$ cat config.mk
export PLATFORM = asap7
export DESIGN_NAME = shapool_sequencer
export DESIGN_NICKNAME = d
export VERILOG_FILES = /design/src/rtl/shapool_pkg.sv /design/src/rtl/shapool_sequencer_difficulty_check.sv /design/src/rtl/shapool_sequencer.sv
export SDC_FILE = /design/constraint.sdc
export NUM_CORES = 1
export LEC_CHECK = 0
export BUFFER_PORTS_ARGS = -buffer_cell BUFx2_ASAP7_75t_R
export CAP_MARGIN = 0
export CORE_ASPECT_RATIO = 1.4
export CORE_MARGIN = 1
export CORE_UTILIZATION = 45
export CORNER = WC
export CTS_CLUSTER_SIZE = 12
export DETAILED_ROUTE_END_ITERATION = 8
export PLACE_DENSITY_LB_ADDON = 0.1
export SETUP_SLACK_MARGIN = 40.0
export SLEW_MARGIN = 20
export SYNTH_ARGS = -nofsm -noshare
export SYNTH_HDL_FRONTEND = slang
export SYNTH_SLANG_ARGS = --single-unit
$ cat constraint.sdc
# times in ps, capacitances in fF
create_clock -name clk -period 1505 [get_ports clk]
set_input_delay 0 -clock clk [delete_from_list [all_inputs] [get_ports clk]]
set_output_delay 0 -clock clk [all_outputs]
set_load 1 [all_outputs]
$ cat src/rtl/shapool_pkg.sv
// Shared constants for the SHA pool nonce sequencer.
// Latency: n/a (package only).
// Backpressure: n/a (package only).
package shapool_pkg;

    localparam int ROUNDS_DEFAULT = 64;  // cycles per hash stage
    localparam int NONCE_W        = 32;  // nonce / digest word width
    localparam int DIFF_W         = 8;   // difficulty field width
    localparam int DIFF_SAT       = 32;  // difficulty beyond one word saturates here

endpackage

$ cat src/rtl/shapool_sequencer_difficulty_check.sv
// Leading-zero test of one digest word against the required difficulty.
// Latency: combinational.
// Backpressure: none; pure function of its inputs.
module difficulty_check
    import shapool_pkg::*;
(
    input  logic [NONCE_W-1:0] word,
    input  logic [DIFF_W-1:0]  difficulty,
    output logic               match
);

    logic [5:0]         need;
    logic [NONCE_W-1:0] mask;

    // Saturate the difficulty to one word, build a mask of the top 'need' bits, require them all zero.
    // A shift by the full word width yields zero, so need==32 gives an all-ones mask and need==0 an empty one.
    always_comb begin
        need  = (difficulty > DIFF_W'(DIFF_SAT)) ? 6'(DIFF_SAT) : difficulty[5:0];
        mask  = ~({NONCE_W{1'b1}} >> need);
        match = ((word & mask) == '0);
    end

endmodule

$ cat src/rtl/shapool_sequencer.sv
// Drives round/nonce to a pool of hash cores and latches the first nonce whose digest meets difficulty.
// Latency: success/flags/result registered one cycle after the digest_valid pulse.
// Backpressure: none; a found match (or exhaustion when SHAPOOL_EXHAUST_EN is defined) freezes the search until core_reset_n low.
module shapool_sequencer
    import shapool_pkg::*;
#(
    parameter int POOL_SIZE      = 2,
    parameter int POOL_SIZE_LOG2 = 1,
    parameter int ROUNDS         = ROUNDS_DEFAULT
) (
    input  logic                    clk,
    input  logic                    reset_n,
    input  logic                    core_reset_n,
    input  logic [7:0]              device_config,
    input  logic [DIFF_W-1:0]       difficulty,
    input  logic                    digest_valid,
    input  logic [POOL_SIZE*32-1:0] digest_msw,
    output logic [5:0]              round,
    output logic                    stage_start,
    output logic [NONCE_W-1:0]      nonce,
    output logic [POOL_SIZE-1:0]    shapool_match_flags,
    output logic [NONCE_W-1:0]      shapool_result,
`ifdef SHAPOOL_EXHAUST_EN
    output logic                    exhausted,
`endif
    output logic                    shapool_success
);

    // Top POOL_SIZE_LOG2 nonce bits belong to the core index, so they stay zero here.
    localparam logic [NONCE_W-1:0] NONCE_MASK = {NONCE_W{1'b1}} >> POOL_SIZE_LOG2;

    logic                 armed;
    logic                 hold;
    logic                 running;
    logic                 round_last;
    logic [5:0]           round_nxt;
    logic [NONCE_W-1:0]   nonce_load;
    logic [NONCE_W-1:0]   nonce_inc;
    logic [POOL_SIZE-1:0] match;

`ifdef SHAPOOL_EXHAUST_EN
    logic [NONCE_W-1:0]   nonce_base;
`endif

    for (genvar i = 0; i < POOL_SIZE; i++) begin : g_check
        difficulty_check u_check (
            .word       (digest_msw[32*i +: 32]),
            .difficulty (difficulty),
            .match      (match[i])
        );
    end

    // The very first edge after reset_n release is treated as a hold, whatever core_reset_n says.
    always_ff @(posedge clk or negedge reset_n) begin
        if (!reset_n) armed <= 1'b0;
        else          armed <= 1'b1;
    end

    // Next-state helpers for round and nonce.
    always_comb begin
        hold       = !core_reset_n || !armed;
`ifdef SHAPOOL_EXHAUST_EN
        running    = !shapool_success && !exhausted;
`else
        running    = !shapool_success;
`endif
        round_last = (round == 6'(ROUNDS - 1));
        round_nxt  = round_last ? 6'd0 : round + 6'd1;
        nonce_load = {device_config, {(NONCE_W-8){1'b0}}} >> POOL_SIZE_LOG2;
        nonce_inc  = (nonce + 1'b1) & NONCE_MASK;
    end

    // Search sequencer: hold/load, advance round and nonce, capture the first match, then freeze.
    always_ff @(posedge clk or negedge reset_n) begin
        if (!reset_n) begin
            round               <= '0;
            stage_start         <= 1'b0;
            nonce               <= '0;
            shapool_success     <= 1'b0;
            shapool_match_flags <= '0;
            shapool_result      <= '0;
`ifdef SHAPOOL_EXHAUST_EN
            exhausted           <= 1'b0;
            nonce_base          <= '0;
`endif
        end else if (hold) begin
            round               <= '0;
            stage_start         <= 1'b0;
            nonce               <= nonce_load;
            shapool_success     <= 1'b0;
            shapool_match_flags <= '0;
            shapool_result      <= '0;
`ifdef SHAPOOL_EXHAUST_EN
            exhausted           <= 1'b0;
            nonce_base          <= nonce_load;
`endif
        end else if (running) begin
            round       <= round_nxt;
            stage_start <= (round_nxt == 6'd0);
            if (round_last) begin
                nonce <= nonce_inc;
`ifdef SHAPOOL_EXHAUST_EN
                if (nonce_inc == nonce_base) exhausted <= 1'b1;
`endif
            end
            // Result is the nonce in the pulse cycle, before any coincident increment.
            if (digest_valid && (|match)) begin
                shapool_success     <= 1'b1;
                shapool_match_flags <= match;
                shapool_result      <= nonce;
            end
        end else begin
            // Frozen: state holds; stage_start still tracks round==0 with core_reset_n high.
            stage_start <= (round == 6'd0);
        end
    end

endmodule

==> reports/results.tsv, run 1 <==
stage	metric	value	unit
run_status	status	complete, but fails checks	
run_status	violated checks	hold timing	
synthesis	fraction of registers with async set/reset	100.0	%
sta	Worst slew margin	26.38	%
global_route	vias in the first global route	5184	
setup_path	CP Capture Type	register	
setup_path	cell family with most CP delay	simple AND/OR/NAND/NOR gates	
floorplan	die height	16.18	um
global_route	first-pass GRT wire length	2460	um
global_route	gr usage total	9.530	%
clocking	CTS tree	built	
clocking	clock latency on the worst-skew pair	92	ps
synthesis	top-area cell type share of the netlist area	42.82	%
setup_path	CP most frequent cell	OR4x1	
final_layout	Layout Utilization	59.57	%
synthesis	Synth Flop Type	DFFASRHQNx1	
routing	total iterations of the first detailed-routing run	5	
synthesis	synthesized area	64.62	um^2
final_layout	NumNets Final	797	
setup_path	Worst path max stage delay	124	ps
sta	Final Hold Fails	2	
floorplan	Core ar.	141.8	um^2
setup_path	Worst EP arrival	767	ps
clocking	Sink Count	73	
routing	wl on M2	502	um
setup_path	WP buf/inv	2	
hold_path	HP Class	primary input to async pin	
floorplan	Ports	158	
sta	Clock Skew	7.576	ps
final_layout	Area growth, synth to finish	30.71	%
routing	initial drt markers	110	
power	Leak Pwr	899.1	nW
floorplan	Die Wd	12.13	um
clocking	Clock Path Buffers	2	
placement	HPWL Detailed	1198	um
sta	Final Setup Violations	0	
floorplan	Rows	52	
synthesis	synthesized area per cell	0.1393	um^2
clocking	root buf cell	BUFx4	
synthesis	sequential share of the synthesized area	42.82	%
setup_path	startpoint types	primary input	
clocking	H-tree Lvls	3	
routing	DRT antenna net count	0	
synthesis	synth unique cells	35	
floorplan	initial core utilization	45.58	%
setup_path	Critical Path RT	1559	ps
placement	RD Place Congestion	0.5477	
floorplan	Die ar.	196.2	um^2
routing	M3 WL post-DR	781	um
routing	Via-to-Cell Ratio	6.395	
final_layout	commonest non-fill, non-tap cell in the layout	BUFx2	
sta	Max Clk Rate	1402	MHz
sta	final worst path period share	47.40	%
clocking	CTS Buf Count	9	
sta	final setup TNS	0	ps
sta	Final Hold Slack	-3.534	ps
power	power per cell area	883.0	nW/um^2
sta	actual slew at the worst max-slew pin	235.6	ps
power	Peak supply drop	0.0004622	V
setup_path	worst setup path class	primary input to register	
setup_path	register-to-register setup slack	831	ps
routing	DRC	0	
setup_path	critical path, cell by cell	BUFx2 > OR4x1 > OA211x2 > AO221x1 > OR4x1 > OR4x1 > OA21x2 > OR3x1 > BUFx2 > OAI22x1	
routing	Vias	5257	
routing	Post-Route WL	1521	um
setup_path	critical path fanouts, max	18	
synthesis	Post-Synthesis Cells	464	
setup_path	critical path's slowest cell	OR3x1	
sta	minimum clock period	713.3	ps
clocking	Reg clk slew, reported paths	36	ps
routing	M4 wire len	155	um
global_route	gr ovfl total	0	
routing	post-DR wirelength/cell	1.850	um
clocking	post-CTS setup buffer count	0	
run	max-cap viol count	0	
synthesis	post-synth top area cell	DFFASRHQNx1	
synthesis	register bit total from synthesis	73	
final_layout	# diodes	0	
clocking	hold-fix buffers at CTS	32	
final_layout	fraction of layout cells with a size suffix above 1	42.48	%
global_route	maximum number of pins on one net before global-route repair	42	
sta	unrepaired setup endpoints after global routing	false	
final_layout	most frequent cells in the layout	BUFx2, INVx1, TIEHIx1	
sta	Slew Limit Fails	0	
synthesis	top post-synthesis cells by area	DFFASRHQNx1, OAI22x1, INVx1, OA21x2, OR3x1	
synthesis	Synth Warn #	1	
placement	number of I/O port buffers	155	
## cells by family (layout without fill, tap and decap cells)
| group | after synthesis | count (layout) | synth area share [%] |
|---|---|---|---|
| buffers and inverters | 103 | 283 | 8.822 |
| and+or+nand+nor | 143 | 143 | 20.19 |
| AOI/OAI and AO/OA | 132 | 132 | 25.29 |
| DFF | 73 | 73 | 42.82 |
| xor gates and xnor gates | 11 | 11 | 2.730 |
| other | 2 | 76 | 0.1354 |
## synthesized netlist by cell type, types with 2 or more instances
| cell type | n |
|---|---|
| AND2x2 | 16 |
| AND3x1 | 23 |
| AND4x1 | 6 |
| AO211x2 | 3 |
| AO21x1 | 26 |
| AO221x1 | 3 |
| AO222x2 | 2 |
| AO22x1 | 8 |
| AO32x1 | 2 |
| AOI211x1 | 5 |
| AOI21x1 | 2 |
| BUFx2 | 20 |
| BUFx3 | 5 |
| DFFASRHQNx1 | 73 |
| INVx1 | 75 |
| NAND2x1 | 19 |
| NOR2x1 | 4 |
| OA211x2 | 11 |
| OA21x2 | 27 |
| OA22x2 | 2 |
| OA31x2 | 2 |
| OAI21x1 | 9 |
| OAI22x1 | 29 |
| OR2x2 | 23 |
| OR3x1 | 27 |
| OR4x1 | 22 |
| OR5x1 | 2 |
| XNOR2x2 | 11 |
## stage by stage
stage	setup WS (ps)	total power, mW	hold WS, ps	area [um^2]	instances
3_5_place_dp	698.2	0.04181	34.98	80.07	773
2_1_floorplan	874.5	0.03651	-28.25	67.86	538
3_3_place_gp	708.3	0.04179	33.64	80.07	773
4_1_cts	798.7	0.07484	0.05779	84.39	821
5_1_grt	771.7	0.07726	2.491	84.46	822
6_report	791.7	0.07458	-3.534	84.46	822
## layer usage
| metal | global-route usage (%) | share of wire, % |
|---|---|---|
| M2 | 19.00 | 33 |
| M3 | 20.27 | 51 |
| M4 | 3.468 | 10 |
| M5 | 3.734 | 5.4 |
| M6 | 0 | 0 |
| M7 | 0 | 0 |
## layout make-up
type	count	area [um^2]
clock buffers	13	1.677
clock inverters	3	0.2333
fillers	828	57.31
inverters	75	3.281
multi-input cells	286	31.16
flip-flops and latches	73	27.67
well taps	104	3.033
tie cells	76	3.324
repair buffers	192	14.08
## where the power goes
group / internal, mW / switching, mW
clock: 0.0169 / 0.0153
combinational: 0.00720 / 0.00738
sequential: 0.0262 / 0.000648
## registers in the layout, indices dropped and copies added (netlist names)
name,flops
nonce,31
shapool_result,31
round,6
stage_start,1
shapool_match_flags,2
armed,1
shapool_success,1
## path summary, 6_finish.rpt
path	startpoint	to	cells past startpoint
setup / recovery	difficulty[4]	shapool_result[21]	10
hold / removal	reset_n	shapool_result[18]	5
setup reg to reg	nonce[3]	nonce[30]	8
hold reg to reg	nonce[30]	shapool_result[30]	1
max in group asynchronous	reset_n	nonce[29]	5
min in group clk	digest_msw[45]	shapool_match_flags[1]	5
## worst min-delay path: stages
cell	delay (ps)
BUFx2	19
BUFx2	23
BUFx2	23
BUFx3	26
BUFx6f	46
(Power assumes the default switching activity.)
==> run 2, diff against run 1 <==
==> constraint.sdc (replaced) <==
# times in ps, capacitances in fF
create_clock -name clk -period 680 [get_ports clk]
set_input_delay 0 -clock clk [delete_from_list [all_inputs] [get_ports clk]]
set_output_delay 0 -clock clk [all_outputs]
set_load 1 [all_outputs]
==> reports/results.tsv, run 2 (same netlist as run 1, synthesis figures left out) <==
stage	metric	value	unit	change
run_status	status	completed		was complete, but fails checks
hold_path	hold depth	5		
routing	Vias	5397		was 5257
run	max-cap viol count	0		unchanged
setup_path	Critical Path RT	743	ps	was 1559 ps
global_route	gr usage total	9.959	%	was 9.530%
setup_path	worst setup path class	register to register		was primary input to register
sta	Final Setup Violations	0		unchanged
clocking	root buf cell	BUFx4		unchanged
clocking	H-tree Lvls	3		unchanged
routing	DRT antenna net count	0		unchanged
clocking	Reg clk slew, reported paths	35	ps	was 36 ps
final_layout	fraction of layout cells with a size suffix above 1	45.01	%	was 42.48%
setup_path	Worst EP arrival	686	ps	was 767 ps
power	Seq pwr share	36.8	%	was 36.2%
floorplan	Die ar.	196.2	um^2	unchanged
power	Sw Pwr	0.05280	mW	was 0.02335 mW
final_layout	commonest non-fill, non-tap cell in the layout	BUFx2		unchanged
final_layout	# diodes	0		unchanged
placement	RD Place Congestion	0.5593		was 0.5477
setup_path	CP Capture Type	register		unchanged
routing	Post-Route WL	1600	um	was 1521 um
clocking	Clock Path Buffers	2		unchanged
power	Design Power	0.1622	mW	was 0.07458 mW
floorplan	initial core utilization	45.58	%	unchanged
floorplan	Rows	52		unchanged
sta	Max Clk Rate	1604	MHz	
sta	final setup TNS	0	ps	unchanged
setup_path	critical path fanouts, max	4		was 18
routing	total iterations of the first detailed-routing run	4		was 5
global_route	first-pass GRT wire length	2530	um	was 2460 um
final_layout	NumNets Final	830		was 797
clocking	Sink Count	73		unchanged
power	Clock Power Share	42.4	%	was 43.3%
sta	Worst slew margin	30.91	%	was 26.38%
final_layout	Area growth, synth to finish	34.43	%	was 30.71%
floorplan	Ports	158		unchanged
final_layout	top flop regs	nonce (31), shapool_result (31), round (6)		unchanged
sta	Final Hold Fails	0		was 2
power	combinational power share	20.8	%	was 20.5%
sta	minimum clock period	623.4	ps	
sta	worst setup margin	56.65	ps	was 791.7 ps
global_route	vias in the first global route	5273		was 5184
power	Peak supply drop	0.001101	V	was 0.0004622 V
setup_path	R2R cell count	8		unchanged
sta	unrepaired setup endpoints after global routing	false		unchanged
global_route	maximum number of pins on one net before global-route repair	45		was 42
routing	Via-to-Cell Ratio	6.312		was 6.395
placement	pre-CTS setup slack	29.20	ps	was 698.2 ps
setup_path	startpoint types	register		was primary input
placement	number of I/O port buffers	155		unchanged
hold_path	HP Class	primary input to register		was primary input to async pin
clocking	CTS Buf Count	9		unchanged
sta	Clock Skew	7.615	ps	was 7.576 ps
sta	Slew Limit Fails	0		unchanged
placement	HPWL Detailed	1262	um	was 1198 um
final_layout	most frequent cells in the layout	BUFx2, INVx1, TIEHIx1		unchanged
power	Leak Pwr	949.0	nW	was 899.1 nW
power	power per cell area	1867	nW/um^2	was 883.0 nW/um^2
routing	DRC	0		unchanged
sta	actual slew at the worst max-slew pin	221.1	ps	was 235.6 ps
clocking	CTS tree	built		unchanged
routing	initial drt markers	79		was 110
floorplan	Core ar.	141.8	um^2	unchanged
sta	final worst path period share	91.67	%	
power	sw frac	32.56	%	was 31.31%
global_route	gr ovfl total	0		unchanged
floorplan	die height	16.18	um	unchanged
floorplan	Die Wd	12.13	um	unchanged
final_layout	Layout Utilization	61.27	%	was 59.57%
clocking	clock latency on the worst-skew pair	93	ps	was 92 ps
routing	post-DR wirelength/cell	1.871	um	was 1.850 um
power	Pint	0.1084	mW	was 0.05033 mW
[run 2: cell types whose count changed in the layout (fill, tap and decap cells not counted), sizes merged]
cell	delta
BUF	+33
[run 2: worst paths after layout]
| path | start | endpoint | slack, ps |
|---|---|---|---|
| max reg2reg | nonce[11] | nonce[30] | 57 |
| min in group asynchronous | reset_n | shapool_result[22] | 6 |
| min | digest_msw[45] | shapool_match_flags[1] | 2 |
| max in group asynchronous | reset_n | shapool_result[6] | 583 |
| min reg2reg | nonce[30] | shapool_result[30] | 83 |
| max | nonce[11] | nonce[30] | 57 |
[run 2: cell type report]
cell class / count / area, um^2
repair buffers: 225 / 16.59
flip-flops and latches: 73 / 27.67
multi-input cells: 286 / 31.16
fillers: 863 / 54.91
tie cells: 76 / 3.324
clock inverters: 3 / 0.2624
well taps: 104 / 3.033
clock buffers: 13 / 1.545
inverters: 75 / 3.281
[run 2: critical path, cell delays in order, from the launching register on]
cell and delay, ps:
DFFASRHQNx1 113, OR3x1 54, OR4x1 70, OR4x1 77
OR3x1 67, OR4x1 80, OR3x1 58, XNOR2x2 47
AO21x1 27
[run 2: per-stage QoR]
stage	hold slack (ps)	cell area [um^2]	std cells
2_1_floorplan	-28.25	67.86	538
3_3_place_gp	35.90	82.07	799
3_5_place_dp	35.01	82.07	799
4_1_cts	0.4895	86.43	849
5_1_grt	0.7385	86.87	855
6_report	1.733	86.87	855
[run 2: power by group through the flow]
stage          combinational [mW]  sequential [mW]  clock [mW]
2_1_floorplan              0.0190           0.0610           0
5_1_grt                    0.0355           0.0596      0.0729
4_1_cts                    0.0336           0.0596      0.0695
6_report                   0.0338           0.0596      0.0688
3_3_place_gp               0.0306           0.0613           0
3_5_place_dp               0.0307           0.0613           0
[run 2: repair_timing]
action	in CTS	in global routing
setup buffers	0	5
hold buffers	34	1
endpoints found under the setup margin	0	2
hold endpoints to repair	56	1
[run 2: routing by layer]
metal | track usage (%) | vias to the layer above | wire length [um]
M7 | 0 | - | 0
M6 | 0 | 0 | 0
M5 | 3.961 | 0 | 84
M4 | 3.831 | 80 | 154
M3 | 21.29 | 341 | 834
M2 | 19.49 | 2876 | 526
M1 | - | 2100 | -
==> run 3, diff against run 2 <==
--- a/config.mk
+++ b/config.mk
@@ -14,8 +14,11 @@
 export CTS_CLUSTER_SIZE = 12
 export DETAILED_ROUTE_END_ITERATION = 8
 export PLACE_DENSITY_LB_ADDON = 0.1
+export RECOVER_POWER = 25
 export SETUP_SLACK_MARGIN = 40.0
 export SLEW_MARGIN = 20
 export SYNTH_ARGS = -nofsm -noshare
 export SYNTH_HDL_FRONTEND = slang
+export SYNTH_HIERARCHICAL = 1
+export SYNTH_MINIMUM_KEEP_SIZE = 0
 export SYNTH_SLANG_ARGS = --single-unit
==> constraint.sdc (replaced) <==
# times in ps, capacitances in fF
create_clock -name clk -period 680 [get_ports clk]
set_input_delay 0 -clock clk [delete_from_list [all_inputs] [get_ports clk]]
set_output_delay 0 -clock clk [all_outputs]
set_load 0.5 [all_outputs]
==> reports/results.tsv, run 3 <==
stage	metric	value	unit	change
run	max-cap viol count	0		unchanged
synthesis	synth unique cells	41		was 35
routing	Via-to-Cell Ratio	6.753		was 6.312
floorplan	Die Wd	12.83	um	was 12.13 um
final_layout	fraction of layout cells with a size suffix above 1	45.14	%	was 45.01%
global_route	vias in the first global route	5781		was 5273
placement	placed insts	851		was 799
synthesis	top post-synthesis cells by area	DFFASRHQNx1, OA211x2, BUFx2, OR3x1, AO21x1		was DFFASRHQNx1, OAI22x1, INVx1, OA21x2, OR3x1
synthesis	adder-cell area share of the yosys netlist	0.7105	%	was 0%
final_layout	post-route cell area	90.61	um^2	was 86.87 um^2
placement	number of I/O port buffers	155		unchanged
power	Leak Pwr	999.9	nW	was 949.0 nW
placement	RD Place Congestion	0.5483		was 0.5593
sta	Final Hold Slack	6.042	ps	was 1.733 ps
final_layout	Area growth, synth to finish	22.66	%	was 34.43%
synthesis	sequential share of the synthesized area	37.46	%	was 42.82%
routing	M3 WL post-DR	907	um	was 834 um
final_layout	most frequent cells in the layout	BUFx2, INVx1, TIEHIx1		unchanged
clocking	H-tree Lvls	3		unchanged
setup_path	critical path fanouts, max	17		was 4
clocking	CTS Buf Count	9		unchanged
setup_path	Worst path max stage delay	93	ps	was 113 ps
synthesis	Synth Flop Type	DFFASRHQNx1		unchanged
global_route	first-pass GRT wire length	2794	um	was 2530 um
final_layout	Layout Utilization	56.50	%	was 61.27%
routing	post-DR wirelength/cell	1.954	um	was 1.871 um
clocking	Clock Path Buffers	2		unchanged
clocking	root buf cell	BUFx4		unchanged
setup_path	critical path's slowest cell	OR4x2		was DFFASRHQNx1
final_layout	fill cell count	961		was 863
final_layout	commonest non-fill, non-tap cell in the layout	BUFx2		unchanged
floorplan	Rows	55		was 52
floorplan	Ports	158		unchanged
synthesis	register bit total from synthesis	73		unchanged
final_layout	NumNets Final	861		was 830
placement	Cell Area, Placed	87.16	um^2	was 82.07 um^2
global_route	gr usage total	9.583	%	was 9.959%
routing	total iterations of the first detailed-routing run	4		unchanged
clocking	Sink Count	73		unchanged
sta	Final Hold Fails	0		unchanged
sta	Clock Skew	7.230	ps	was 7.615 ps
floorplan	die height	17.16	um	was 16.18 um
setup_path	Critical Path RT	761	ps	was 743 ps
global_route	gr ovfl total	0		unchanged
run_status	status	completed		unchanged
sta	minimum clock period	545.3	ps	was 623.4 ps
routing	DRT antenna net count	0		unchanged
final_layout	# diodes	0		unchanged
sta	Max Clk Rate	1834	MHz	was 1604 MHz
sta	final setup TNS	0	ps	unchanged
final_layout	top flop regs	nonce (31), shapool_result (31), round (6)		unchanged
routing	initial drt markers	139		was 79
setup_path	startpoint types	primary input		was register
synthesis	synthesized area per cell	0.1289	um^2	was 0.1393 um^2
synthesis	top-area cell type share of the netlist area	37.46	%	was 42.82%
clocking	Reg clk slew, reported paths	34	ps	was 35 ps
setup_path	critical path, cell by cell	BUFx2 > OR4x2 > OA211x2 > OR5x1 > NOR3x1 > AND4x2 > OA21x2 > BUFx2 > NAND2x1 > OA211x2		was OR3x1 > OR4x1 > OR4x1 > OR3x1 > OR4x1 > OR3x1 > XNOR2x2 > AO21x1
floorplan	Core ar.	160.4	um^2	was 141.8 um^2
synthesis	Synth Warn #	34		was 1
synthesis	simple-gate share of the synthesized area	25.87	%	was 20.19%
placement	pre-CTS setup slack	42.44	ps	was 29.20 ps
placement	HPWL Detailed	1319	um	was 1262 um
hold_path	HP Class	primary input to register		unchanged
routing	Post-Route WL	1743	um	was 1600 um
sta	unrepaired setup endpoints after global routing	false		unchanged
sta	Slew Limit Fails	0		unchanged
clocking	clock latency on the worst-skew pair	93	ps	about the same
routing	DRC	0		unchanged
power	power per cell area	1752	nW/um^2	was 1867 nW/um^2
sta	final worst path period share	80.19	%	was 91.67%
power	Design Power	0.1588	mW	was 0.1622 mW
setup_path	CP Capture Type	register		unchanged
synthesis	post-synthesis compound-gate area fraction	21.93	%	was 25.29%
final_layout	non-filler cells, final	892		was 855
synthesis	largest family of logic cells by synthesized area	simple AND/OR/NAND/NOR gates		was compound AO/OA/AOI/OAI gates
synthesis	post-synth top area cell	DFFASRHQNx1		unchanged
routing	M4 wire len	183	um	was 154 um
clocking	CTS tree	built		unchanged
sta	Final Setup Violations	0		unchanged
synthesis	Post-Synthesis Cells	573		was 464
floorplan	Die ar.	220.1	um^2	was 196.2 um^2
routing	Vias	6024		was 5397
synthesis	xor/xnor cell area share of the yosys netlist	2.605	%	was 2.730%
sta	actual slew at the worst max-slew pin	310.6	ps	was 221.1 ps
sta	worst setup margin	134.7	ps	was 56.65 ps
global_route	maximum number of pins on one net before global-route repair	72		was 45
power	Peak supply drop	0.001003	V	was 0.001101 V
setup_path	Worst EP arrival	627	ps	was 686 ps
synthesis	synthesized area	73.88	um^2	was 64.62 um^2
floorplan	initial core utilization	46.06	%	was 45.58%
sta	Worst slew margin	2.930	%	was 30.91%
synthesis	Synth top cells by count	INVx1, DFFASRHQNx1, BUFx2		was INVx1, DFFASRHQNx1, OAI22x1
setup_path	worst setup path class	primary input to register		was register to register
synthesis	fraction of registers with async set/reset	100.0	%	unchanged
routing	wl on M2	579	um	was 526 um
synthesis	top-count cell post-synth	INVx1		unchanged
==> run 3: power by group <==
group / switching (mW) / leakage, nW / internal [mW] / total (mW)
Clock: 0.0353 / 27.3 / 0.0296 / 0.0650
Combinational: 0.0171 / 836 / 0.0161 / 0.0340
Sequential: 0.00177 / 137 / 0.0578 / 0.0597
Total: 0.0542 / 1000 / 0.104 / 0.159
==> run 3: metal layers <==
layer | part of all wire (%) | track usage (%) | vias to the layer above
M4 | 10 | 3.912 | 83
M5 | 4.2 | 3.342 | 2
M2 | 33 | 19.10 | 3228
M7 | 0 | 0 | -
M6 | 0 | 0 | 0
M1 | - | - | 2330
M3 | 52 | 20.30 | 381
==> run 3: cell families (layout without fill, tap and decap cells) <==
group	count (synthesis)	in the layout
simple gates	198	198
compound gates	142	142
buf+inv	142	277
flops	73	73
xor+xnor	12	12
fa+ha+maj	4	4
other cells	2	76
==> run 3: area by class of cell <==
| class | instances | area, um^2 | area share, % |
|---|---|---|---|
| clock buffer | 12 | 1.341 | 1.480 |
| clock inverter | 4 | 0.3208 | 0.3540 |
| inverter | 74 | 3.237 | 3.572 |
| multi-input combinational | 356 | 37.76 | 41.67 |
| sequential | 73 | 27.67 | 30.54 |
| tap | 110 | 3.208 | 3.540 |
| tie | 76 | 3.324 | 3.669 |
| timing repair buffer | 187 | 13.75 | 15.17 |
==> run 3: timing repair <==
item                                    4_1_cts  5_1_grt
setup buffers                                 0        0
hold endpoints to repair                     56        1
hold buffers                                 24        1
endpoints found under the setup margin        0        0
==> run 3: critical path, delay by kind of cell <==
| kind | cells | cell delay, ps |
|---|---|---|
| compound gates | 3 | 176 |
| simple gates | 5 | 333 |
| buf+inv | 2 | 110 |
==> run 3: final timing paths <==
check                                 startpoint                  to  slack [ps]  cells past startpoint
worst min-delay path            device_config[7]           nonce[30]           6                      5
worst min register to register          nonce[7]            nonce[7]         111                      2
worst max-delay path               difficulty[4]  shapool_result[28]         135                     10
min in group asynchronous                reset_n           nonce[22]          36                      5
worst max register to register          nonce[0]           nonce[13]         136                      5
max in group asynchronous                reset_n           nonce[23]         534                      5
